==> src/rtl/cpu_isa_pkg.sv <==
// cpu_isa_pkg: shared ISA definitions for the pipelined instruction decoder.
//   Opcode field constants, destination register codes, reg_en bit indices,
//   source-select codes, NOP encodings, the decoded-control payload struct,
//   and small helper functions used by the decode logic.
package cpu_isa_pkg;

  localparam int unsigned OPC_W     = 8;
  localparam int unsigned REG_EN_W  = 9;
  localparam int unsigned SRC_SEL_W = 4;
  localparam int unsigned DST_W     = 3;

  // Opcode prefixes, matched against the top bits of the opcode byte
  localparam logic       OPC_LOAD = 1'b0;
  localparam logic [1:0] OPC_MOVE = 2'b10;
  localparam logic [2:0] OPC_ALU  = 3'b110;
  localparam logic [3:0] OPC_JMP  = 4'b1110;
  localparam logic [3:0] OPC_JNZ  = 4'b1111;

  // Destination / move-source register codes
  localparam logic [DST_W-1:0] DST_X0   = 3'd0;
  localparam logic [DST_W-1:0] DST_X1   = 3'd1;
  localparam logic [DST_W-1:0] DST_Y0   = 3'd2;
  localparam logic [DST_W-1:0] DST_Y1   = 3'd3;
  localparam logic [DST_W-1:0] DST_OREG = 3'd4;
  localparam logic [DST_W-1:0] DST_M    = 3'd5;
  localparam logic [DST_W-1:0] DST_I    = 3'd6;
  localparam logic [DST_W-1:0] DST_DM   = 3'd7;

  // Bit positions inside reg_en = {o_reg,dm,i,m,r,y1,y0,x1,x0}
  localparam int unsigned EN_X0   = 0;
  localparam int unsigned EN_X1   = 1;
  localparam int unsigned EN_Y0   = 2;
  localparam int unsigned EN_Y1   = 3;
  localparam int unsigned EN_R    = 4;
  localparam int unsigned EN_M    = 5;
  localparam int unsigned EN_I    = 6;
  localparam int unsigned EN_DM   = 7;
  localparam int unsigned EN_OREG = 8;

  localparam logic [REG_EN_W-1:0] REG_EN_ALL = '1;

  // source_sel codes above the plain register range 0..7
  localparam logic [SRC_SEL_W-1:0] SRC_IMM  = 4'd8;
  localparam logic [SRC_SEL_W-1:0] SRC_PINS = 4'd9;
  localparam logic [SRC_SEL_W-1:0] SRC_RST  = 4'd10;

  localparam logic [OPC_W-1:0] NOP_ENC0 = 8'hC8;
  localparam logic [OPC_W-1:0] NOP_ENC1 = 8'hCF;
  localparam logic [OPC_W-1:0] NOP_ENC2 = 8'hD8;
  localparam logic [OPC_W-1:0] NOP_ENC3 = 8'hDF;

  typedef struct packed {
    logic [REG_EN_W-1:0]  reg_en;
    logic [SRC_SEL_W-1:0] source_sel;
    logic                 i_sel;
    logic                 x_sel;
    logic                 y_sel;
    logic                 jmp;
    logic                 jmp_nz;
    logic                 nop;
  } dec_t;

  // Write enable for a destination code; dm writes also strobe i
  function automatic logic [REG_EN_W-1:0] dst_en(input logic [DST_W-1:0] dst);
    logic [REG_EN_W-1:0] en;
    en = '0;
    case (dst)
      DST_X0:   en[EN_X0]   = 1'b1;
      DST_X1:   en[EN_X1]   = 1'b1;
      DST_Y0:   en[EN_Y0]   = 1'b1;
      DST_Y1:   en[EN_Y1]   = 1'b1;
      DST_OREG: en[EN_OREG] = 1'b1;
      DST_M:    en[EN_M]    = 1'b1;
      DST_I:    en[EN_I]    = 1'b1;
      DST_DM: begin
        en[EN_DM] = 1'b1;
        en[EN_I]  = 1'b1;
      end
      default:  en = '0;
    endcase
    return en;
  endfunction

  function automatic logic is_nop(input logic [OPC_W-1:0] op);
    return op inside {NOP_ENC0, NOP_ENC1, NOP_ENC2, NOP_ENC3};
  endfunction

endpackage

==> src/rtl/isa_decode_comb.sv <==
// isa_decode_comb: pure combinational opcode -> datapath control decode.
//   op_i   in  OPC_W  opcode byte of the registered instruction
//   dec_o  out dec_t  raw reg enables, source select, x/y/i selects,
//                     jump strobes and NOP flag (not qualified by handshake)
module isa_decode_comb
  import cpu_isa_pkg::*;
(
  input  logic [OPC_W-1:0] op_i,
  output dec_t             dec_o
);

  logic [DST_W-1:0] ld_dst;
  logic [DST_W-1:0] mv_dst;
  logic [DST_W-1:0] mv_src;

  assign ld_dst = op_i[6:4];
  assign mv_dst = op_i[5:3];
  assign mv_src = op_i[2:0];

  // Opcode-prefix decode; i_sel is low only when i is the destination
  always_comb begin
    dec_o       = '0;
    dec_o.i_sel = 1'b1;
    if (op_i[7] == OPC_LOAD) begin
      dec_o.reg_en     = dst_en(ld_dst);
      dec_o.source_sel = SRC_IMM;
      dec_o.i_sel      = (ld_dst != DST_I);
    end else if (op_i[7:6] == OPC_MOVE) begin
      dec_o.reg_en = dst_en(mv_dst);
      // a move out of dm (src 7) also strobes i
      if (mv_src == DST_DM) begin
        dec_o.reg_en[EN_I] = 1'b1;
      end
      // o_reg source wins over the src==dst pin-read alias
      if (mv_src == DST_OREG) begin
        dec_o.source_sel = SRC_SEL_W'(mv_src);
      end else if (mv_src == mv_dst) begin
        dec_o.source_sel = SRC_PINS;
      end else begin
        dec_o.source_sel = SRC_SEL_W'(mv_src);
      end
      dec_o.i_sel = (mv_dst != DST_I);
    end else if (op_i[7:5] == OPC_ALU) begin
      dec_o.reg_en[EN_R] = 1'b1;
      dec_o.x_sel        = op_i[4];
      dec_o.y_sel        = op_i[3];
      dec_o.source_sel   = SRC_SEL_W'(op_i[2:0]);
    end else if (op_i[7:4] == OPC_JMP) begin
      dec_o.jmp = 1'b1;
    end else if (op_i[7:4] == OPC_JNZ) begin
      dec_o.jmp_nz = 1'b1;
    end
    dec_o.nop = is_nop(op_i);
  end

endmodule

==> src/rtl/instr_decoder_pipe.sv <==
// instr_decoder_pipe: one-stage pipelined instruction decoder.
//   Accepts instructions over instr_valid/instr_ready, holds one in a decode
//   register, and presents decoded controls to the datapath under out_ready
//   back-pressure. A taken jmp/jmp_nz squashes the next FLUSH_DEPTH accepted
//   instructions.
// Ports:
//   clk, sync_reset                 clock, synchronous active-high reset
//   instr, instr_valid, instr_ready fetch-side handshake
//   flag_nz                         ALU not-zero flag for jmp_nz
//   out_valid, out_ready            datapath-side handshake
//   ir, ir_nibble                   registered instruction and immediate field
//   reg_en, source_sel              write enables / source mux (reg_en fire-qualified)
//   i_sel, x_sel, y_sel             datapath mux selects
//   jmp, jmp_nz, nop                jump strobes (fire-qualified), NOP flag
//   instr_count, nop_count,
//   flush_count                     saturating statistics
// Build option: DECODER_STATS_EN enables the statistics counters; without it
//   the three count outputs are tied to zero.
module instr_decoder_pipe
  import cpu_isa_pkg::*;
#(
  parameter int unsigned INSTR_W     = 8,
  parameter int unsigned FLUSH_DEPTH = 1,
  parameter int unsigned CNT_W       = 16
) (
  input  logic                 clk,
  input  logic                 sync_reset,
  input  logic [INSTR_W-1:0]   instr,
  input  logic                 instr_valid,
  output logic                 instr_ready,
  input  logic                 flag_nz,
  output logic                 out_valid,
  input  logic                 out_ready,
  output logic [INSTR_W-1:0]   ir,
  output logic [INSTR_W-5:0]   ir_nibble,
  output logic [REG_EN_W-1:0]  reg_en,
  output logic [SRC_SEL_W-1:0] source_sel,
  output logic                 i_sel,
  output logic                 x_sel,
  output logic                 y_sel,
  output logic                 jmp,
  output logic                 jmp_nz,
  output logic                 nop,
  output logic [CNT_W-1:0]     instr_count,
  output logic [CNT_W-1:0]     nop_count,
  output logic [CNT_W-1:0]     flush_count
);

  localparam int unsigned LEFT_W   = 3;
  localparam logic        FLUSH_EN = (FLUSH_DEPTH != 0);
  localparam logic [0:0]  ST_RUN   = 1'b0;
  localparam logic [0:0]  ST_FLUSH = 1'b1;

  logic               out_valid_q, out_valid_d;
  logic [INSTR_W-1:0] ir_q, ir_d;
  logic [0:0]         state_q, state_d;
  logic [LEFT_W-1:0]  left_q, left_d;

  logic accept;
  logic fire;
  logic squash;
  logic taken;
  dec_t dec;

  assign instr_ready = ~sync_reset & (~out_valid_q | out_ready);
  assign accept      = instr_valid & instr_ready;
  assign fire        = out_valid_q & out_ready;
  assign squash      = accept & (state_q == ST_FLUSH);
  assign taken       = fire & (dec.jmp | (dec.jmp_nz & flag_nz));

  isa_decode_comb u_isa_decode_comb (
    .op_i  (ir_q[INSTR_W-1 -: OPC_W]),
    .dec_o (dec)
  );

  // Decode register: load on a non-squashed accept, empty on fire
  always_comb begin
    out_valid_d = out_valid_q;
    ir_d        = ir_q;
    if (accept && !squash) begin
      out_valid_d = 1'b1;
      ir_d        = instr;
    end else if (fire) begin
      out_valid_d = 1'b0;
    end
  end

  // Branch-shadow squash FSM; a fresh taken jump restarts the count
  always_comb begin
    state_d = state_q;
    left_d  = left_q;
    if (taken && FLUSH_EN) begin
      state_d = ST_FLUSH;
      left_d  = LEFT_W'(FLUSH_DEPTH);
    end else if ((state_q == ST_FLUSH) && accept) begin
      if (left_q == LEFT_W'(1)) begin
        state_d = ST_RUN;
        left_d  = '0;
      end else begin
        left_d  = left_q - LEFT_W'(1);
      end
    end
  end

  always_ff @(posedge clk) begin
    if (sync_reset) begin
      out_valid_q <= 1'b0;
      ir_q        <= '0;
      state_q     <= ST_RUN;
      left_q      <= '0;
    end else begin
      out_valid_q <= out_valid_d;
      ir_q        <= ir_d;
      state_q     <= state_d;
      left_q      <= left_d;
    end
  end

  assign out_valid = out_valid_q;
  assign ir        = ir_q;
  assign ir_nibble = ir_q[INSTR_W-5:0];

  // Datapath controls; reset forces the clear-all pattern
  always_comb begin
    reg_en     = fire ? dec.reg_en : '0;
    source_sel = dec.source_sel;
    i_sel      = dec.i_sel;
    x_sel      = dec.x_sel;
    y_sel      = dec.y_sel;
    jmp        = fire & dec.jmp;
    jmp_nz     = fire & dec.jmp_nz;
    nop        = dec.nop;
    if (sync_reset) begin
      reg_en     = REG_EN_ALL;
      source_sel = SRC_RST;
      i_sel      = 1'b0;
      x_sel      = 1'b0;
      y_sel      = 1'b0;
      jmp        = 1'b0;
      jmp_nz     = 1'b0;
      nop        = 1'b0;
    end
  end

`ifdef DECODER_STATS_EN
  logic [CNT_W-1:0] instr_cnt_q, instr_cnt_d;
  logic [CNT_W-1:0] nop_cnt_q, nop_cnt_d;
  logic [CNT_W-1:0] flush_cnt_q, flush_cnt_d;

  // Saturating event counters
  always_comb begin
    instr_cnt_d = instr_cnt_q;
    nop_cnt_d   = nop_cnt_q;
    flush_cnt_d = flush_cnt_q;
    if (fire && (instr_cnt_q != '1)) begin
      instr_cnt_d = instr_cnt_q + CNT_W'(1);
    end
    if (fire && dec.nop && (nop_cnt_q != '1)) begin
      nop_cnt_d = nop_cnt_q + CNT_W'(1);
    end
    if (squash && (flush_cnt_q != '1)) begin
      flush_cnt_d = flush_cnt_q + CNT_W'(1);
    end
  end

  always_ff @(posedge clk) begin
    if (sync_reset) begin
      instr_cnt_q <= '0;
      nop_cnt_q   <= '0;
      flush_cnt_q <= '0;
    end else begin
      instr_cnt_q <= instr_cnt_d;
      nop_cnt_q   <= nop_cnt_d;
      flush_cnt_q <= flush_cnt_d;
    end
  end

  assign instr_count = instr_cnt_q;
  assign nop_count   = nop_cnt_q;
  assign flush_count = flush_cnt_q;
`else
  assign instr_count = '0;
  assign nop_count   = '0;
  assign flush_count = '0;
`endif

endmodule

==> config.mk <==
export PLATFORM = ihp-sg13g2
export DESIGN_NAME = instr_decoder_pipe
export DESIGN_NICKNAME = d
export VERILOG_FILES = /design/src/rtl/cpu_isa_pkg.sv /design/src/rtl/isa_decode_comb.sv /design/src/rtl/instr_decoder_pipe.sv
export SDC_FILE = /design/constraint.sdc
export NUM_CORES = 1
export LEC_CHECK = 0
export BUFFER_PORTS_ARGS = -buffer_cell sg13g2_buf_1
export CORE_MARGIN = 20
export CORE_UTILIZATION = 48
export DETAILED_ROUTE_END_ITERATION = 10
export GPL_TIMING_DRIVEN = 0
export PLACE_DENSITY = 0.92
export SYNTH_ARGS = -nofsm -noshare
export SYNTH_HDL_FRONTEND = slang
export SYNTH_SLANG_ARGS = --single-unit
==> constraint.sdc <==
create_clock -name clk -period 1.4 [get_ports clk]
set_input_delay 0.21 -clock clk [delete_from_list [all_inputs] [get_ports clk]]
set_output_delay 0.21 -clock clk [all_outputs]
set_load 0.005 [all_outputs]
==> ihp-sg13g2_excerpts/config.mk <==
# From ihp-sg13g2/config.mk (excerpt)
# A value set with ?= is a default, which the design's own settings replace.
export DONT_USE_CELLS += \
sg13g2_lgcp_1 \
sg13g2_sighold \
sg13g2_slgcp_1 \
sg13g2_dfrbp_2
export IO_PLACER_V ?= Metal2
export IO_PLACER_H ?= Metal3
export CORE_MARGIN ?= 17.5
export PLACE_DENSITY ?= 0.65
export MIN_ROUTING_LAYER    ?= Metal2
export MAX_ROUTING_LAYER    ?= Metal5
==> ihp-sg13g2_excerpts/tech.lef <==
# From ihp-sg13g2/lef/sg13g2_tech.lef (excerpt)
LAYER Metal1
  TYPE ROUTING ;
  DIRECTION HORIZONTAL ;
  PITCH 0.42 ;
  WIDTH 0.16 ;
END Metal1
LAYER Metal2
  TYPE ROUTING ;
  DIRECTION VERTICAL ;
  PITCH 0.48 ;
  WIDTH 0.20 ;
END Metal2
LAYER Metal3
  TYPE ROUTING ;
  DIRECTION HORIZONTAL ;
  PITCH 0.42 ;
  WIDTH 0.20 ;
END Metal3
LAYER Metal4
  TYPE ROUTING ;
  DIRECTION VERTICAL ;
  PITCH 0.48 ;
  WIDTH 0.20 ;
END Metal4
LAYER Metal5
  TYPE ROUTING ;
  DIRECTION HORIZONTAL ;
  PITCH 0.42 ;
  WIDTH 0.20 ;
END Metal5
# From ihp-sg13g2/lef/sg13g2_stdcell.lef (excerpt)
SITE CoreSite
  CLASS CORE ;
  SIZE 0.48 BY 3.78 ;
END CoreSite
==> ihp-sg13g2_excerpts/setRC.tcl <==
# From ihp-sg13g2/setRC.tcl (excerpt)
# kohm/um and pF/um, for estimates until the routed wires are extracted.
set_layer_rc -layer Metal2 -resistance 2.53519E-03 -capacitance 1.69121E-04
set_layer_rc -layer Metal3 -resistance 1.54329E-03 -capacitance 1.82832E-04
set_layer_rc -layer Metal4 -resistance 6.31424E-04 -capacitance 1.66454E-04
set_layer_rc -layer Metal5 -resistance 6.84051E-04 -capacitance 8.57431E-05
set_wire_rc -signal -resistance 2.07259E-03 -capacitance 1.73072E-04
set_wire_rc -clock -resistance 2.48603E-03 -capacitance 1.44812E-04
==> ihp-sg13g2_excerpts/cells.lib <==
/* Excerpt of the cell library that the flow read, with its values unchanged. It holds, for a
   selection of cell families, the type with the most instances after synthesis of run 1. Some cells
   of the worst setup path after synthesis of run 1 are included. Some of that path's arcs have
   their delay table, in full. Other cells, attributes and tables are omitted. */
/* ihp-sg13g2/lib/sg13g2_stdcell_typ_1p20V_25C.lib */
library (sg13g2_stdcell_typ_1p20V_25C) {
  delay_model : table_lookup;
  capacitive_load_unit (1,pf);
  leakage_power_unit : "1pW";
  time_unit : "1ns";
  voltage_unit : "1V";
  nom_temperature : 25;
  nom_voltage : 1.2;
  operating_conditions (sg13g2_stdcell_typ_1p20V_25C) {
    process : 1;
    temperature : 25;
    voltage : 1.2;
  }
  lu_table_template (TIMING_DELAY_7x7ds1) {
    variable_1 : input_net_transition;
    variable_2 : total_output_net_capacitance;
  }
  cell (sg13g2_a21oi_1) {
    area : 9.072;
    cell_leakage_power : 114.477;
    pin (Y) {
      direction : "output";
      function : "!((A1*A2)+B1)";
    }
    pin (A1) {
      direction : "input";
      capacitance : 0.00301392;
      rise_capacitance : 0.00298592;
      fall_capacitance : 0.00304192;
    }
    pin (A2) {
      direction : "input";
      capacitance : 0.00304949;
      rise_capacitance : 0.00309582;
      fall_capacitance : 0.00300316;
    }
    pin (B1) {
      direction : "input";
      capacitance : 0.00287829;
      rise_capacitance : 0.0029488;
      fall_capacitance : 0.00280779;
    }
  }
  cell (sg13g2_buf_1) {
    area : 7.2576;
    cell_leakage_power : 110.317;
    pin (X) {
      direction : "output";
      function : "A";
      timing () {
        related_pin : "A";
        timing_sense : positive_unate;
        timing_type : combinational;
        cell_rise (TIMING_DELAY_7x7ds1) {
          index_1 ("0.0186, 0.0966, 0.174, 0.3294, 0.6408, 1.263, 2.5074");
          index_2 ("0.001, 0.0234, 0.039, 0.0648, 0.108, 0.18, 0.3");
          values ( \
            "0.0497009, 0.115315, 0.158891, 0.230819, 0.350969, 0.551218, 0.884669", \
            "0.0829743, 0.149228, 0.192875, 0.26469, 0.385024, 0.585176, 0.91895", \
            "0.103788, 0.170779, 0.214343, 0.286279, 0.406452, 0.606907, 0.940268", \
            "0.132908, 0.202704, 0.246186, 0.317797, 0.437829, 0.63809, 0.971759", \
            "0.172056, 0.249008, 0.292117, 0.363637, 0.483223, 0.683356, 1.01661", \
            "0.224761, 0.315172, 0.358203, 0.429152, 0.5489, 0.747993, 1.08054", \
            "0.295565, 0.406667, 0.45348, 0.525325, 0.64542, 0.845755, 1.1786" \
          );
        }
      }
    }
    pin (A) {
      direction : "input";
      capacitance : 0.00226339;
      rise_capacitance : 0.00229273;
      fall_capacitance : 0.00223405;
    }
  }
  cell (sg13g2_nand2_1) {
    area : 7.2576;
    cell_leakage_power : 81.2456;
    pin (Y) {
      direction : "output";
      function : "!(A*B)";
      timing () {
        related_pin : "A";
        timing_sense : negative_unate;
        timing_type : combinational;
        cell_fall (TIMING_DELAY_7x7ds1) {
          index_1 ("0.0186, 0.0966, 0.174, 0.3294, 0.6408, 1.263, 2.5074");
          index_2 ("0.001, 0.0234, 0.039, 0.0648, 0.108, 0.18, 0.3");
          values ( \
            "0.0301493, 0.124142, 0.187883, 0.29313, 0.469409, 0.762919, 1.25192", \
            "0.0529312, 0.165599, 0.230177, 0.335584, 0.511926, 0.805905, 1.2946", \
            "0.0657727, 0.201198, 0.27019, 0.377409, 0.55381, 0.84744, 1.33675", \
            "0.083334, 0.257155, 0.338092, 0.455491, 0.636576, 0.930417, 1.41947", \
            "0.108238, 0.339725, 0.442995, 0.58445, 0.789091, 1.09727, 1.58804", \
            "0.142924, 0.458353, 0.594399, 0.778627, 1.03151, 1.38982, 1.91688", \
            "0.191579, 0.617376, 0.80621, 1.05328, 1.38733, 1.84044, 2.47157" \
          );
        }
      }
    }
    pin (A) {
      direction : "input";
      capacitance : 0.00288593;
      rise_capacitance : 0.00292764;
      fall_capacitance : 0.00284422;
    }
    pin (B) {
      direction : "input";
      capacitance : 0.00297812;
      rise_capacitance : 0.00309603;
      fall_capacitance : 0.0028602;
    }
  }
  cell (sg13g2_nor2_1) {
    area : 7.2576;
    cell_leakage_power : 82.9235;
    pin (Y) {
      direction : "output";
      function : "!(A+B)";
    }
    pin (A) {
      direction : "input";
      capacitance : 0.00304068;
      rise_capacitance : 0.00301218;
      fall_capacitance : 0.00306918;
    }
    pin (B) {
      direction : "input";
      capacitance : 0.00291906;
      rise_capacitance : 0.00299277;
      fall_capacitance : 0.00284534;
    }
  }
  cell (sg13g2_o21ai_1) {
    area : 9.072;
    pin (Y) {
      direction : "output";
      function : "!((A1+A2)*B1)";
      timing () {
        related_pin : "A2";
        timing_sense : negative_unate;
        timing_type : combinational;
        cell_rise (TIMING_DELAY_7x7ds1) {
          index_1 ("0.0186, 0.0966, 0.174, 0.3294, 0.6408, 1.263, 2.5074");
          index_2 ("0.001, 0.0234, 0.039, 0.0648, 0.108, 0.18, 0.3");
          values ( \
            "0.0584838, 0.216364, 0.323736, 0.501108, 0.797254, 1.29094, 2.11355", \
            "0.0878974, 0.251992, 0.359716, 0.537206, 0.834034, 1.32767, 2.1505", \
            "0.108542, 0.286795, 0.394957, 0.572486, 0.869307, 1.3633, 2.186", \
            "0.138326, 0.351492, 0.466028, 0.646014, 0.942668, 1.43697, 2.25916", \
            "0.182284, 0.454787, 0.590403, 0.787454, 1.09313, 1.58775, 2.4096", \
            "0.246029, 0.602823, 0.773941, 1.01491, 1.36082, 1.8818, 2.7062", \
            "0.341258, 0.812032, 1.03885, 1.34698, 1.78162, 2.39048, 3.28783" \
          );
        }
      }
    }
    pin (A1) {
      direction : "input";
      capacitance : 0.00337155;
      rise_capacitance : 0.00346418;
      fall_capacitance : 0.00327892;
    }
    pin (A2) {
      direction : "input";
      capacitance : 0.0033406;
      rise_capacitance : 0.00352754;
      fall_capacitance : 0.00315366;
    }
    pin (B1) {
      direction : "input";
      capacitance : 0.00320963;
      rise_capacitance : 0.00329962;
      fall_capacitance : 0.00311964;
    }
  }
}
Word-level counts from Yosys, hierarchy flattened
Index checks and enable logic that the tools add are counted.
{"block": "word_totals", "wordCells": 110, "out_inout_bits": 81, "inputBits": 13, "reg_bits": 13}
{"block": "classes", "mux": 51, "add_sub_neg": 1, "bitwise_logic": 12, "n_eq_ne": 28, "reduce_logical": 13}
{"cell": "two-way mux 1 bit", "n": 36}
{"cell": "== test 3 bit (second input constant)", "n": 11}
{"cell": "== test 8 bit (second input constant)", "n": 4}
{"cell": "two-way mux 4 bit", "n": 8}
{"cell": "two-way mux 9 bit", "n": 2}
{"cell": "two-way mux 14 bit", "n": 1}
{"cell": "== test 3 x 2 -> 1 bit (second input constant)", "n": 4}
{"cell": "== test 3 x 1 -> 1 bit (second input constant)", "n": 3}
{"cell": "AND 1 bit", "n": 8}
{"cell": "== test 4 bit (second input constant)", "n": 2}
{"cell": "zero test 3 bit", "n": 2}
{"cell": "two-way mux 3 bit", "n": 2}
{"cell": "inequality test 3 bit (second input constant)", "n": 2}
{"cell": "nonzero test 2 bit", "n": 3}
{"cell": "OR reduction 2 bit", "n": 3}
{"cell": "two-way mux 2 bit", "n": 2}
{"cell": "nonzero test 4 bit", "n": 1}
{"cell": "== test 3 bit", "n": 1}
{"cell": "subtractor 3 x 1 -> 3 bit (second input constant)", "n": 1}
{"cell": "== test 2 bit (second input constant)", "n": 1}
{"cell": "logical AND 1 bit", "n": 2}
{"cell": "inverter 1 bit", "n": 2}
{"cell": "OR 1 bit", "n": 2}
{"cell": "AND reduction 2 bit", "n": 1}
{"cell": "zero test 1 bit", "n": 1}

Longest topological paths before layout
Gate-level depths: netlist of run 1.
{"block": "depth", "depth_word": 11, "depth_mapped": 6, "depth_no_buf": 4}

Modules after synthesis
Synthesis of run 1 repeated with hierarchy kept, for this count alone.
{"block": "hier_totals", "cells_unflattened": 195, "hier_area_um2": 2289.8}
{"mod": "instr_decoder_pipe", "area_each_um2": 1734.6, "instances": 1, "cells_per_inst": 132, "seq_area_each_um2": 636.9}
{"mod": "isa_decode_comb", "area_each_um2": 555.2, "instances": 1, "cells_per_inst": 63, "seq_area_each_um2": 0.0}

Least setup slack after synthesis of run 1
OpenSTA, ideal clock, no wires.
{"block": "synth_path", "kind": "register to output", "start": "register ir_q[5], in the netlist ir[5]", "end": "output reg_en[6]", "arrival_ns": 0.740, "n_path_buf": 1, "stages_incl_launch_ff": 6, "slack_ns": 0.450, "required_time_ns": 1.190, "path_cell_list": "dfrbpq_1 buf_1 nand2_1 o21ai_1 nand2_1 o21ai_1"}
{"block": "synth_via", "elab_chain_len": 8, "elab_cells_between_ends": 13, "classes_between": "eq/ne (4); mux (7); reduce/logical (2)"}
{"element": "start: declaration", "line": "instr_decoder_pipe.sv:55", "rtl": "logic [INSTR_W-1:0] ir_q, ir_d;"}
{"element": "start signal: assignment", "line": "instr_decoder_pipe.sv:113", "rtl": "ir_q <= ir_d;"}
{"element": "== test 3 bit", "line": "cpu_isa_pkg.sv:67", "rtl": "case (dst)"}
{"element": "OR reduction 2 bit (no source line)"}
{"element": "two-way mux 1 bit", "line": "cpu_isa_pkg.sv:67"}
{"element": "two-way mux 1 bit", "line": "isa_decode_comb.sv:31", "rtl": "if (mv_src == DST_DM) begin"}
{"element": "two-way mux 4 bit", "line": "isa_decode_comb.sv:28", "rtl": "end else if (op_i[7:6] == OPC_MOVE) begin"}
{"element": "two-way mux 14 bit *", "line": "isa_decode_comb.sv:24", "rtl": "if (op_i[7] == OPC_LOAD) begin"}
{"element": "two-way mux 9 bit *", "line": "instr_decoder_pipe.sv:125", "rtl": "reg_en = fire ? dec.reg_en : '0;"}
{"element": "two-way mux 9 bit *", "line": "instr_decoder_pipe.sv:133", "rtl": "if (sync_reset) begin"}
{"element": "end: declaration", "line": "instr_decoder_pipe.sv:36", "rtl": "output logic [REG_EN_W-1:0] reg_en,"}
Every way passes the cells marked *; elsewhere a longest branch is shown, timed or not.

Worst setup path after layout of run 1
{"block": "layout_path", "start": "register ir_q[7], in the netlist ir[7]", "end": "output reg_en[6]"}
{"block": "layout_via", "elab_chain_len": 5}
{"element": "== test 2 bit", "line": "isa_decode_comb.sv:28"}
{"element": "two-way mux 4 bit", "line": "isa_decode_comb.sv:28"}
{"element": "two-way mux 14 bit *", "line": "isa_decode_comb.sv:24"}
{"element": "two-way mux 9 bit *", "line": "instr_decoder_pipe.sv:125"}
{"element": "two-way mux 9 bit *", "line": "instr_decoder_pipe.sv:133"}
Marked as above.

The excerpt's cells in the synthesized netlist of run 1
{"lib_cell": "buf_1", "n": 56, "area_um2": 406.4}
{"lib_cell": "nand2_1", "n": 21, "area_um2": 152.4}
{"lib_cell": "a21oi_1", "n": 17, "area_um2": 154.2}
{"lib_cell": "nor2_1", "n": 14, "area_um2": 101.6}
{"lib_cell": "o21ai_1", "n": 7, "area_um2": 63.5}
{"lib_cell": "other types (22)", "n": 85, "area_um2": 1367.9}
{"lib_cell": "total", "n": 200, "area_um2": 2246.1}

Cell delays on the worst setup path before layout of run 1
OpenSTA, ideal clock, no wires.
{"block": "synth_launch", "kind": "register to output", "launch_clk_at_ns": 0.0000}
{"lib_cell": "dfrbpq_1", "arc": "CLK -> Q", "edge_in_out": "rise -> rise", "input_slew_ns": 0.0000, "fanout": 6, "load_pF": 0.0207, "cell_delay_ns": 0.2047, "t_out_ns": 0.2047}
{"lib_cell": "buf_1", "arc": "A -> X", "edge_in_out": "rise -> rise", "input_slew_ns": 0.0928, "fanout": 10, "load_pF": 0.0281, "cell_delay_ns": 0.1608, "t_out_ns": 0.3655}
{"lib_cell": "nand2_1", "arc": "A -> Y", "edge_in_out": "rise -> fall", "input_slew_ns": 0.1231, "fanout": 4, "load_pF": 0.0118, "cell_delay_ns": 0.1153, "t_out_ns": 0.4808}
{"lib_cell": "o21ai_1", "arc": "A2 -> Y", "edge_in_out": "fall -> rise", "input_slew_ns": 0.0932, "fanout": 1, "load_pF": 0.0031, "cell_delay_ns": 0.1019, "t_out_ns": 0.5827}
{"lib_cell": "nand2_1", "arc": "B -> Y", "edge_in_out": "rise -> fall", "input_slew_ns": 0.0778, "fanout": 1, "load_pF": 0.0032, "cell_delay_ns": 0.0636, "t_out_ns": 0.6463}
{"lib_cell": "o21ai_1", "arc": "A2 -> Y", "edge_in_out": "fall -> rise", "input_slew_ns": 0.0370, "fanout": 1, "load_pF": 0.0050, "cell_delay_ns": 0.0939, "t_out_ns": 0.7402}
{"block": "synth_capture", "arrival_ns": 0.7402, "required_time_ns": 1.1900, "slack_ns": 0.4498}

==> reports/metrics.csv, run 1 <==
stage,metric,value,unit
cts,clock net sink count,13,
grt,number of antenna violations at the first check in global routing,0,
power_and_ir_drop,Internal,0.649,mW
sta,number of hold violations in the final report,0,
sta,final cycle utilization of the critical path,92.7,%
worst_setup_path,"reg-to-reg slack, setup",0.14,ns
cts,clock-pin slew on the worst setup and hold paths,0.08,ns
worst_setup_path,endpoint kind of the worst setup timing path,output pin,
route,Metal2 wire length,3430,um
cts,Longest Clk Path Bufs,2,
worst_hold_path,source of the worst hold timing path,instr[7],
cells_and_area,antenna fix cells,0,
route,routed wire length on Metal3,2860,um
floorplan,boundary pin count,94,
synthesis,Ys Warns,1,
route,first drt pass iteration count,4,
floorplan,Core Footprint,4380,um^2
sta,actual transition at the worst max-transition pin,0.261,ns
route,Remaining DRCs,0,
job,number of maximum-capacitance constraint violations,0,
sta,number of max-slew violations in the final report,0,
power_and_ir_drop,net switching component of the power,0.195,mW
power_and_ir_drop,fraction of power spent switching nets,23.1,%
power_and_ir_drop,sequential share of power,61.8,%
worst_setup_path,cell with the largest stage delay on the worst path,dfrbpq_1,
worst_setup_path,r2r endpoint,ir[6],
route,Metal4 Routed Length,353,um
route,average wire per cell in the routed design,20.7,um
grt,via count of the first global-routing pass,1437,
worst_setup_path,delay contributed by the slowest stage of the critical path,0.20,ns
power_and_ir_drop,largest vdd supply drop,6.34,mV
route,via count,1540,
route,Routed Antenna Nets,0,
cells_and_area,fraction of layout instances using a drive strength above 1,7.17,%
worst_setup_path,Critical Path Fanout Max,8,
worst_setup_path,"Cell Chain, Critical Path",buf_2 > buf_8 > buf_8 > buf_4 > o21ai_1 > nand2_1 > o21ai_1 > buf_2,
synthesis,register area share after synthesis,28.4,%
sta,time the final worst path needs with I/O delays and setup,1.30,ns
power_and_ir_drop,clock group share of total power,14.4,%
cts,clock tree from TritonCTS,done,
power_and_ir_drop,Power Dens Cells,262,nW/um^2
synthesis,combined area of all synthesized cells,2250,um^2
sta,number of max-fanout violations in the final report,0,
outcome,status,"complete, no violations",
sta,total setup violations reported at the end of the flow,0,
route,total wire length after detailed routing,6660,um
route,Starting DRT DRC Count,123,
worst_hold_path,class of the tightest hold or removal check,in2reg,
route,Avg Vias per Cell,4.80,
worst_setup_path,critical path required time,1.19,ns
cells_and_area,Final Instance Area,3220,um^2
floorplan,number of well taps,0,
grt,pin count of the biggest net entering global routing,9,
worst_setup_path,r2r startpoint,out_valid,
worst_setup_path,type of the worst setup path,reg2out,
sta,worst slew slack as a fraction of its limit,89.6,%
cts,Clock Latency Late Sink,0.17,ns
synthesis,Synth Register Bits,13,
sta,achievable clock frequency,0.771,GHz
sta,final setup skew,0.00417,ns
power_and_ir_drop,relative contribution of combinational cells to total power,23.8,%
floorplan,overall die width,108,um
cells_and_area,Layout Utilization,73.5,%
synthesis,top_reg_cell synth,dfrbpq_1,
worst_setup_path,startpoint type of the worst setup path,flip-flop,
cells_and_area,Layout Nets,335,
placement,HPWL after detailed placement,5430,um
placement,Routability Congestion,0.557,
worst_setup_path,startpoint of the worst setup timing path,ir[7],
floorplan,number of rows in the core area,17,
placement,Post-DP Area,3060,um^2
worst_setup_path,critical path data arrival time,1.09,ns
grt,global-route total usage across every layer,7.53,%
cells_and_area,Area growth syn-to-layout,43.4,%
cts,CTS H-Tree Depth,1,
floorplan,Die Area,11800,um^2
floorplan,die height,108,um
grt,global-route wire length before repair,9880,um
worst_hold_path,number of cells traversed by the worst hold path,3,
cts,CTS hold repair buffers,0,
power_and_ir_drop,standby leakage power,86.5,nW
placement,Setup Slack @ Placement,0.104,ns
floorplan,initial standard-cell utilization of the core,51.3,%
cts,CTS buffer count,3,
synthesis,Mapped Cells,200,
synthesis,number of distinct library cells after synthesis,27,
worst_setup_path,Worst Reg-to-Reg Cells,6,
placement,buffers added on ports,44,
sta,Setup TNS Final,0,ns
sta,Final Worst Setup Slack,0.103,ns
worst_hold_path,capture endpoint of the worst hold path,ir[7],
synthesis,mean area per synthesized cell,11.2,um^2
grt,Congestion Overflow GR,0,
cts,buffer type at the clock tree root,buf_2,
## per-layer routing
| metal | share of wire, % | global-route usage, % |
|---|---|---|
| Metal4 | 5.3 | 0.243 |
| Metal2 | 52 | 19.7 |
| Metal5 | 0.14 | 0 |
| Metal3 | 43 | 11.3 |
## what timing repair did
| item | in CTS | in global routing |
|---|---|---|
| setup endpoints to repair | 8 | 13 |
| setup buffers | 0 | 5 |
| gates resized for setup | 6 | 15 |
| pin swaps | 0 | 5 |
| hold endpoints to repair | 0 | 0 |
## cells by family after synthesis
family	Yosys count	share of synthesized area (%)
DFF	13	28.4
and+or+nand+nor	88	33.9
buffers and inverters	64	22.1
other	2	0.646
AOI/OAI and AO/OA	28	11.7
xor gates and xnor gates	5	3.23
## power by group through the flow
stage               Combinational [mW]  Sequential (mW)  Clock [mW]
CTS                              0.173            0.521       0.122
floorplan                        0.116            0.530           0
global placement                 0.159            0.533           0
detailed placement               0.169            0.532           0
finish                           0.201            0.521       0.122
global route                     0.227            0.521       0.135
## stage by stage
step / hold WS (ns) / power (mW) / std cells
final: 0.192 / 0.844 / 321
after global routing: 0.187 / 0.883 / 321
after CTS: 0.191 / 0.816 / 316
after detailed placement: 0.298 / 0.701 / 312
after global placement: 0.300 / 0.692 / 303
after floorplan: 0.281 / 0.647 / 259
## registers in the layout (all words and copies together) (netlist names)
signal / count
out_valid: 1
left_q: 3
state_q: 1
ir: 8
## worst max-delay path by stage
stage / end / cells after the start
6_report: reg_en[6] / 8
5_1_grt: reg_en[5] / 7
4_1_cts: reg_en[6] / 7
3_5_place_dp: reg_en[6] / 7
3_3_place_gp: reg_en[6] / 6
2_1_floorplan: reg_en[6] / 5
## worst max-delay path, delay by kind of cell, from the launching register on
family,cells,cell delay [ns]
and+or+nand+nor,1,0.06
buffers and inverters,5,0.46
DFF,1,0.20
AOI/OAI and AO/OA,2,0.20
## layout by cell type, fill, tap and decap left out, drive strengths merged, types with 7 or more instances in the layout
cell type | synthesis | routed
nor2 | 14 | 14
nor3 | 10 | 10
nand2 | 21 | 21
nand2b | 14 | 14
nor2b | 11 | 11
tiehi | 1 | 13
o21ai | 7 | 7
tielo | 1 | 48
nand3 | 9 | 9
a21oi | 17 | 17
buf | 61 | 122
dfrbpq | 13 | 13
## cell type report
type,count,area (um^2)
tie,61,443
timing repair buffer,58,479
multi-input combinational,121,1110
clock buffer,3,27.2
buffer,61,497
inverter,3,16.3
clock inverter,1,5.44
sequential,13,640
fill,223,1160
## cell usage after synthesis (2+ instances only)
cell / instances / share of area [%]
buf_8: 2 / 2.1
nor4_1: 2 / 0.97
a21oi_1: 17 / 6.9
nand2_1: 21 / 6.8
dfrbpq_1: 13 / 28
xor2_1: 3 / 1.9
nand3_1: 9 / 3.6
xnor2_1: 2 / 1.3
buf_2: 3 / 1.2
buf_1: 56 / 18
nand2b_1: 13 / 5.3
or2_1: 3 / 1.2
o21ai_1: 7 / 2.8
nor3_1: 9 / 3.6
nor2b_1: 11 / 4.4
nor2_1: 14 / 4.5
inv_1: 3 / 0.73
a22oi_1: 3 / 1.4
Note: power is estimated with default switching activity, not from simulation.
==> run 2, diff against run 1 <==
- CELL_PAD_IN_SITES_DETAIL_PLACEMENT: default -> 1
- CELL_PAD_IN_SITES_GLOBAL_PLACEMENT: default -> 1
- CORE_UTILIZATION: 48 -> 33
- PLACE_DENSITY: 0.92 -> 0.85
==> reports/metrics.csv, run 2 (same netlist as run 1, synthesis figures left out) <==
stage,metric,value,unit,change
sta,number of hold violations in the final report,0,,unchanged
route,Avg Vias per Cell,4.38,,-8.6%
sta,achievable clock frequency,0.747,GHz,-3.1%
grt,global-route wire length before repair,10400,um,+5.7%
floorplan,Die Area,15000,um^2,+28%
route,Starting DRT DRC Count,52,,-58%
worst_setup_path,startpoint type of the worst setup path,flip-flop,,
cells_and_area,Area growth syn-to-layout,40.7,%,
worst_hold_path,class of the tightest hold or removal check,in2reg,,
worst_setup_path,critical path data arrival time,1.13,ns,+0.04 ns
job,number of maximum-capacitance constraint violations,0,,unchanged
cts,CTS buffer count,3,,unchanged
placement,number of placed cells counting well taps,312,,unchanged
floorplan,Core Footprint,6520,um^2,+49%
floorplan,number of well taps,0,,unchanged
worst_setup_path,critical path required time,1.19,ns,about the same
sta,total setup violations reported at the end of the flow,0,,unchanged
cts,CTS hold repair buffers,0,,unchanged
cts,clock-pin slew on the worst setup and hold paths,0.05,ns,-0.03 ns
placement,buffers added on ports,44,,unchanged
sta,hold slack final,0.194,ns,+0.00266 ns
sta,number of max-fanout violations in the final report,0,,unchanged
placement,HPWL after detailed placement,6010,um,+11%
route,total wire length after detailed routing,6860,um,+3.0%
cts,CTS H-Tree Depth,1,,unchanged
cells_and_area,antenna fix cells,0,,unchanged
cells_and_area,most frequent cells in the layout,"buf_1, tielo, nand2_1, a21oi_1, nor2_1",,
grt,Congestion Overflow GR,0,,unchanged
worst_setup_path,type of the worst setup path,reg2out,,
grt,via count of the first global-routing pass,1505,,+4.7%
power_and_ir_drop,standby leakage power,180,nW,+110%
worst_setup_path,Critical Path Fanout Max,8,,unchanged
cells_and_area,sequential cell area in the final layout,640,um^2,unchanged
floorplan,overall die width,123,um,+13%
sta,final setup skew,0.00321,ns,-0.000956 ns
floorplan,die height,123,um,+13%
cts,Clock Latency Late Sink,0.18,ns,about the same
cells_and_area,max FFs per register,8,,unchanged
cells_and_area,non-filler cells in the finished layout,316,,-1.6%
power_and_ir_drop,largest vdd supply drop,3.00,mV,-53%
floorplan,boundary pin count,94,,unchanged
cts,clock net sink count,13,,unchanged
cts,clock tree from TritonCTS,done,,
worst_setup_path,delay contributed by the slowest stage of the critical path,0.19,ns,about the same
sta,worst slew slack as a fraction of its limit,89.4,%,-0.15 points
route,Routed Antenna Nets,0,,unchanged
grt,number of antenna violations at the first check in global routing,0,,unchanged
route,average wire per cell in the routed design,21.7,um,+4.6%
route,Remaining DRCs,0,,unchanged
worst_setup_path,Worst Reg-to-Reg Cells,6,,unchanged
worst_setup_path,number of logic stages on the critical path including buffering,8,,unchanged
cells_and_area,filler cell count in the final layout,555,,+150%
cts,Longest Clk Path Bufs,2,,unchanged
floorplan,initial standard-cell utilization of the core,34.5,%,-17 points
cells_and_area,fraction of layout instances using a drive strength above 1,7.28,%,+0.11 points
power_and_ir_drop,Power Dens Cells,276,nW/um^2,+5.4%
sta,Final Worst Setup Slack,0.0617,ns,-0.0411 ns
worst_setup_path,total buffers and inverters traversed by the critical path,5,,unchanged
outcome,status,"complete, no violations",,
sta,number of max-slew violations in the final report,0,,unchanged
worst_setup_path,cell family with most CP delay,buffers and inverters,,
placement,Routability Congestion,0.521,,-6.5%
grt,pin count of the biggest net entering global routing,9,,unchanged
sta,RSZ-0062 raised after global routing,yes,,
cts,Post-CTS Repair Setup Buffers,0,,unchanged
route,first drt pass iteration count,4,,unchanged
route,via count,1385,,-10%
worst_setup_path,CP most frequent cell,buf_2,,
cells_and_area,footprint of the multi-input gates,1120,um^2,+0.49%
worst_hold_path,number of cells traversed by the worst hold path,3,,unchanged
worst_setup_path,endpoint kind of the worst setup timing path,output pin,,
sta,actual transition at the worst max-transition pin,0.265,ns,+0.00383 ns
power_and_ir_drop,overall power after layout,0.873,mW,+3.4%
grt,global-route total usage across every layer,6.15,%,-1.4 points
cts,buffer type at the clock tree root,buf_4,,
placement,Setup Slack @ Placement,0.0335,ns,-0.0705 ns
worst_setup_path,cell with the largest stage delay on the worst path,dfrbpq_1,,
cells_and_area,"leading cell type in the layout, fill and taps excluded",buf_1,,
sta,final cycle utilization of the critical path,95.6,%,+2.9 points
worst_setup_path,"Cell Chain, Critical Path",buf_2 > buf_2 > buf_2 > buf_4 > o21ai_1 > nand2_1 > o21ai_1 > buf_1,,
floorplan,number of rows in the core area,21,,+4
sta,time the final worst path needs with I/O delays and setup,1.34,ns,+0.0411 ns
cells_and_area,Layout Nets,330,,-1.5%
run 2: changes by cell type in the layout (fill, tap and decap cells not counted), sizes merged:
cell / change
buf: -5
run 2: report_power, final:
| group | total [mW] | internal, mW | switching (mW) |
|---|---|---|---|
| logic | 0.186 | 0.0831 | 0.102 |
| clock network | 0.161 | 0.0812 | 0.0792 |
| registers | 0.527 | 0.516 | 0.0107 |
| total | 0.873 | 0.680 | 0.192 |
run 2: per-layer routing:
layer	global-route usage, %	routed length (um)	vias up
Metal5	0	0	-
Metal4	0	68	0
Metal3	8.96	2900	18
Metal2	16.6	3890	588
Metal1	-	-	779
run 2: final cells by class:
type,instances,area share [%]
flip-flops and latches,13,20.3
clock inverters,1,0.172
inverters,3,0.517
repair buffers,53,13.0
tie cells,61,14.0
multi-input cells,121,35.4
plain buffers,61,15.3
clock buffers,3,1.38
run 2: through the flow:
stage	util, %	setup TNS (ns)	cell area [um^2]
after global routing	48.5	-0.0317	3160
after global placement	45.9	0	2990
final	48.5	0	3160
after detailed placement	47.0	0	3060
after CTS	48.0	0	3130
after floorplan	-	0	2670
run 2: worst paths after layout:
check,from,endpoint,slack (ns)
max,ir[7],reg_en[6],0.06
min,instr[2],ir[2],0.19
max reg2reg,out_valid,ir[6],0.18
min reg2reg,left_q[0],left_q[0],0.32
run 2: what timing repair did:
item,in CTS,in global routing
resized for setup,7,9
pin swaps,0,1
setup endpoints to repair,11,10
run 2: worst register-to-register path: cells and delay by family, from the launching register on:
| kind | cells | stage delay, ns |
|---|---|---|
| flip-flops | 1 | 0.22 |
| AO/OA/AOI/OAI | 1 | 0.07 |
| AND/OR/NAND/NOR | 3 | 0.51 |
| buffers and inverters | 2 | 0.31 |
==> run 3, diff against run 2 <==
- CELL_PAD_IN_SITES_DETAIL_PLACEMENT: 1 -> default
- CELL_PAD_IN_SITES_GLOBAL_PLACEMENT: 1 -> default
- CORE_UTILIZATION: 33 -> 48
- PLACE_DENSITY: 0.85 -> 0.84
==> reports/metrics.csv, run 3 (same netlist as run 1, synthesis figures left out) <==
stage,metric,value,unit,change
power_and_ir_drop,clock group share of total power,14.7,%,-3.7 points
cells_and_area,fraction of layout instances using a drive strength above 1,6.92,%,-0.36 points
route,total wire length after detailed routing,6110,um,-11%
sta,time the final worst path needs with I/O delays and setup,1.32,ns,-0.0157 ns
route,Routed Antenna Nets,0,,unchanged
cells_and_area,Area growth syn-to-layout,40.1,%,
grt,pin count of the biggest net entering global routing,9,,unchanged
cells_and_area,Layout Utilization,71.9,%,+23 points
outcome,status,"complete, no violations",,
power_and_ir_drop,overall power after layout,0.828,mW,-5.1%
floorplan,boundary pin count,94,,unchanged
worst_setup_path,"Cell Chain, Critical Path",buf_2 > buf_2 > buf_2 > buf_4 > nor3_1 > a21oi_1 > o21ai_1 > buf_1,,
grt,global-route total usage across every layer,7.23,%,+1.1 points
sta,final setup skew,0.00380,ns,+0.000591 ns
cells_and_area,sequential cell area in the final layout,642,um^2,+0.28%
sta,worst slew slack as a fraction of its limit,88.6,%,-0.84 points
sta,final cycle utilization of the critical path,94.5,%,-1.1 points
worst_setup_path,"reg-to-reg slack, setup",0.16,ns,-0.02 ns
worst_setup_path,startpoint of the worst setup timing path,ir[7],,
sta,total setup violations reported at the end of the flow,0,,unchanged
cells_and_area,Layout Nets,332,,+0.61%
cells_and_area,filler cell count in the final layout,261,,-53%
worst_setup_path,startpoint type of the worst setup path,flip-flop,,
sta,number of hold violations in the final report,0,,unchanged
grt,Congestion Overflow GR,0,,unchanged
cts,clock-pin slew on the worst setup and hold paths,0.08,ns,+0.03 ns
job,number of maximum-capacitance constraint violations,0,,unchanged
route,Avg Vias per Cell,4.40,,+0.45%
power_and_ir_drop,Power Dens Cells,263,nW/um^2,-4.7%
worst_hold_path,class of the tightest hold or removal check,in2reg,,
power_and_ir_drop,relative contribution of combinational cells to total power,22.3,%,+1.0 points
sta,number of max-slew violations in the final report,0,,unchanged
power_and_ir_drop,largest vdd supply drop,4.58,mV,+53%
route,Starting DRT DRC Count,113,,+120%
route,Remaining DRCs,0,,unchanged
power_and_ir_drop,fraction of power spent switching nets,22.7,%,+0.61 points
route,average wire per cell in the routed design,19.2,um,-11%
cells_and_area,footprint of the multi-input gates,1110,um^2,-0.49%
cts,Clock Latency Late Sink,0.17,ns,about the same
cells_and_area,"leading cell type in the layout, fill and taps excluded",buf_1,,
sta,achievable clock frequency,0.756,GHz,+1.2%
worst_setup_path,type of the worst setup path,reg2out,,
cells_and_area,antenna fix cells,0,,unchanged
power_and_ir_drop,sequential share of power,63.0,%,+2.7 points
placement,Routability Congestion,0.567,,+8.7%
cts,CTS hold repair buffers,0,,unchanged
cells_and_area,non-filler cells in the finished layout,318,,+0.63%
power_and_ir_drop,net switching component of the power,0.188,mW,-2.5%
sta,actual transition at the worst max-transition pin,0.286,ns,+0.0211 ns
floorplan,initial standard-cell utilization of the core,51.3,%,+17 points
sta,number of max-fanout violations in the final report,0,,unchanged
floorplan,number of rows in the core area,17,,-19%
worst_setup_path,total buffers and inverters traversed by the critical path,5,,unchanged
grt,global-route wire length before repair,9580,um,-8.2%
worst_setup_path,cell family with most CP delay,buffers and inverters,,
worst_setup_path,number of logic stages on the critical path including buffering,8,,unchanged
placement,HPWL after detailed placement,5220,um,-13%
worst_setup_path,critical path required time,1.19,ns,about the same
placement,buffers added on ports,44,,unchanged
worst_setup_path,critical path data arrival time,1.11,ns,-0.02 ns
floorplan,die height,108,um,-12%
route,first drt pass iteration count,4,,unchanged
worst_setup_path,cell with the largest stage delay on the worst path,dfrbpq_2,,
grt,number of antenna violations at the first check in global routing,0,,unchanged
cells_and_area,most frequent cells in the layout,"buf_1, tielo, nand2_1, a21oi_1, nor2_1",,
cts,Longest Clk Path Bufs,2,,unchanged
worst_setup_path,Worst Reg-to-Reg Cells,6,,unchanged
worst_setup_path,delay contributed by the slowest stage of the critical path,0.21,ns,+0.02 ns
worst_setup_path,Critical Path Fanout Max,8,,unchanged
worst_setup_path,endpoint of the most critical setup path,reg_en[5],,
placement,number of placed cells counting well taps,312,,unchanged
floorplan,number of well taps,0,,unchanged
route,via count,1400,,+1.1%
cts,CTS H-Tree Depth,1,,unchanged
power_and_ir_drop,Internal,0.640,mW,-5.8%
sta,hold slack final,0.192,ns,-0.00241 ns
grt,via count of the first global-routing pass,1456,,-3.3%
floorplan,overall die width,108,um,-12%
worst_setup_path,CP most frequent cell,buf_2,,
worst_setup_path,r2r endpoint,ir[5],,
worst_setup_path,r2r startpoint,out_valid,,
cells_and_area,max FFs per register,8,,unchanged
cts,clock net sink count,13,,unchanged
floorplan,Die Area,11800,um^2,-22%
cts,clock tree from TritonCTS,done,,
floorplan,Core Footprint,4380,um^2,-33%
cts,buffer type at the clock tree root,buf_2,,
worst_setup_path,endpoint kind of the worst setup timing path,output pin,,
cts,CTS buffer count,3,,unchanged
power_and_ir_drop,standby leakage power,82.6,nW,-54%
## run 3: cell count changes in the layout (fill, tap and decap cells not counted)
cell / previous run / this run
a21oi_1: 16 / 17
buf_4: 6 / 2
dfrbpq_2: 2 / 3
dfrbpq_1: 11 / 10
buf_1: 102 / 105
a21oi_2: 1 / 0
buf_2: 7 / 10
## run 3: power by group through the flow
stage	combinational (mW)	clock (mW)	sequential, mW
5_1_grt	0.211	0.138	0.522
3_5_place_dp	0.167	0	0.532
3_3_place_gp	0.159	0	0.533
4_1_cts	0.170	0.125	0.521
6_report	0.185	0.122	0.521
2_1_floorplan	0.116	0	0.530
## run 3: worst min-delay path by stage
stage                   start        end  slack, ns  cells past startpoint
floorplan           left_q[0]  left_q[0]       0.28                      2
global placement    left_q[0]  left_q[0]       0.30                      2
detailed placement  left_q[0]  left_q[0]       0.30                      2
CTS                  instr[0]      ir[0]       0.18                      3
global route         instr[4]      ir[4]       0.19                      3
finish               instr[6]      ir[6]       0.19                      3
## run 3: routing by layer
| metal | track usage (%) | wire length, um |
|---|---|---|
| Metal5 | 0 | 0 |
| Metal4 | 0.121 | 92 |
| Metal3 | 11.8 | 2960 |
| Metal2 | 17.8 | 3050 |
## run 3: stage by stage
| stage | TNS (ns) | setup WS, ns | instance area, um^2 |
|---|---|---|---|
| 4_1_cts | 0 | 0.00286 | 3110 |
| 6_report | 0 | 0.0775 | 3150 |
| 3_5_place_dp | 0 | 0.0977 | 3060 |
| 3_3_place_gp | 0 | 0.213 | 2990 |
| 5_1_grt | -0.00652 | -0.00298 | 3150 |
| 2_1_floorplan | 0 | 0.450 | 2670 |
## run 3: tightest hold or removal path: cells and delay by family
kind | cells | cell delay, ns
AOI/OAI and AO/OA | 1 | 0.05
and+or+nand+nor | 1 | 0.03
buffers and inverters | 1 | 0.05
## run 3: area by class of cell
type / instances / area share (%)
plain buffers: 61 / 15.3
flip-flops and latches: 13 / 20.4
tie cells: 61 / 14.1
repair buffers: 55 / 13.3
multi-input cells: 121 / 35.3
inverters: 3 / 0.519
clock inverters: 1 / 0.173
clock buffers: 3 / 0.865
## run 3: repair_timing
item / in CTS / in global routing
resized for setup: 5 / 9
pin swaps: 0 / 2
endpoints found under the setup margin: 8 / 12
hold endpoints to repair: 0 / 0
setup buffers: 0 / 2
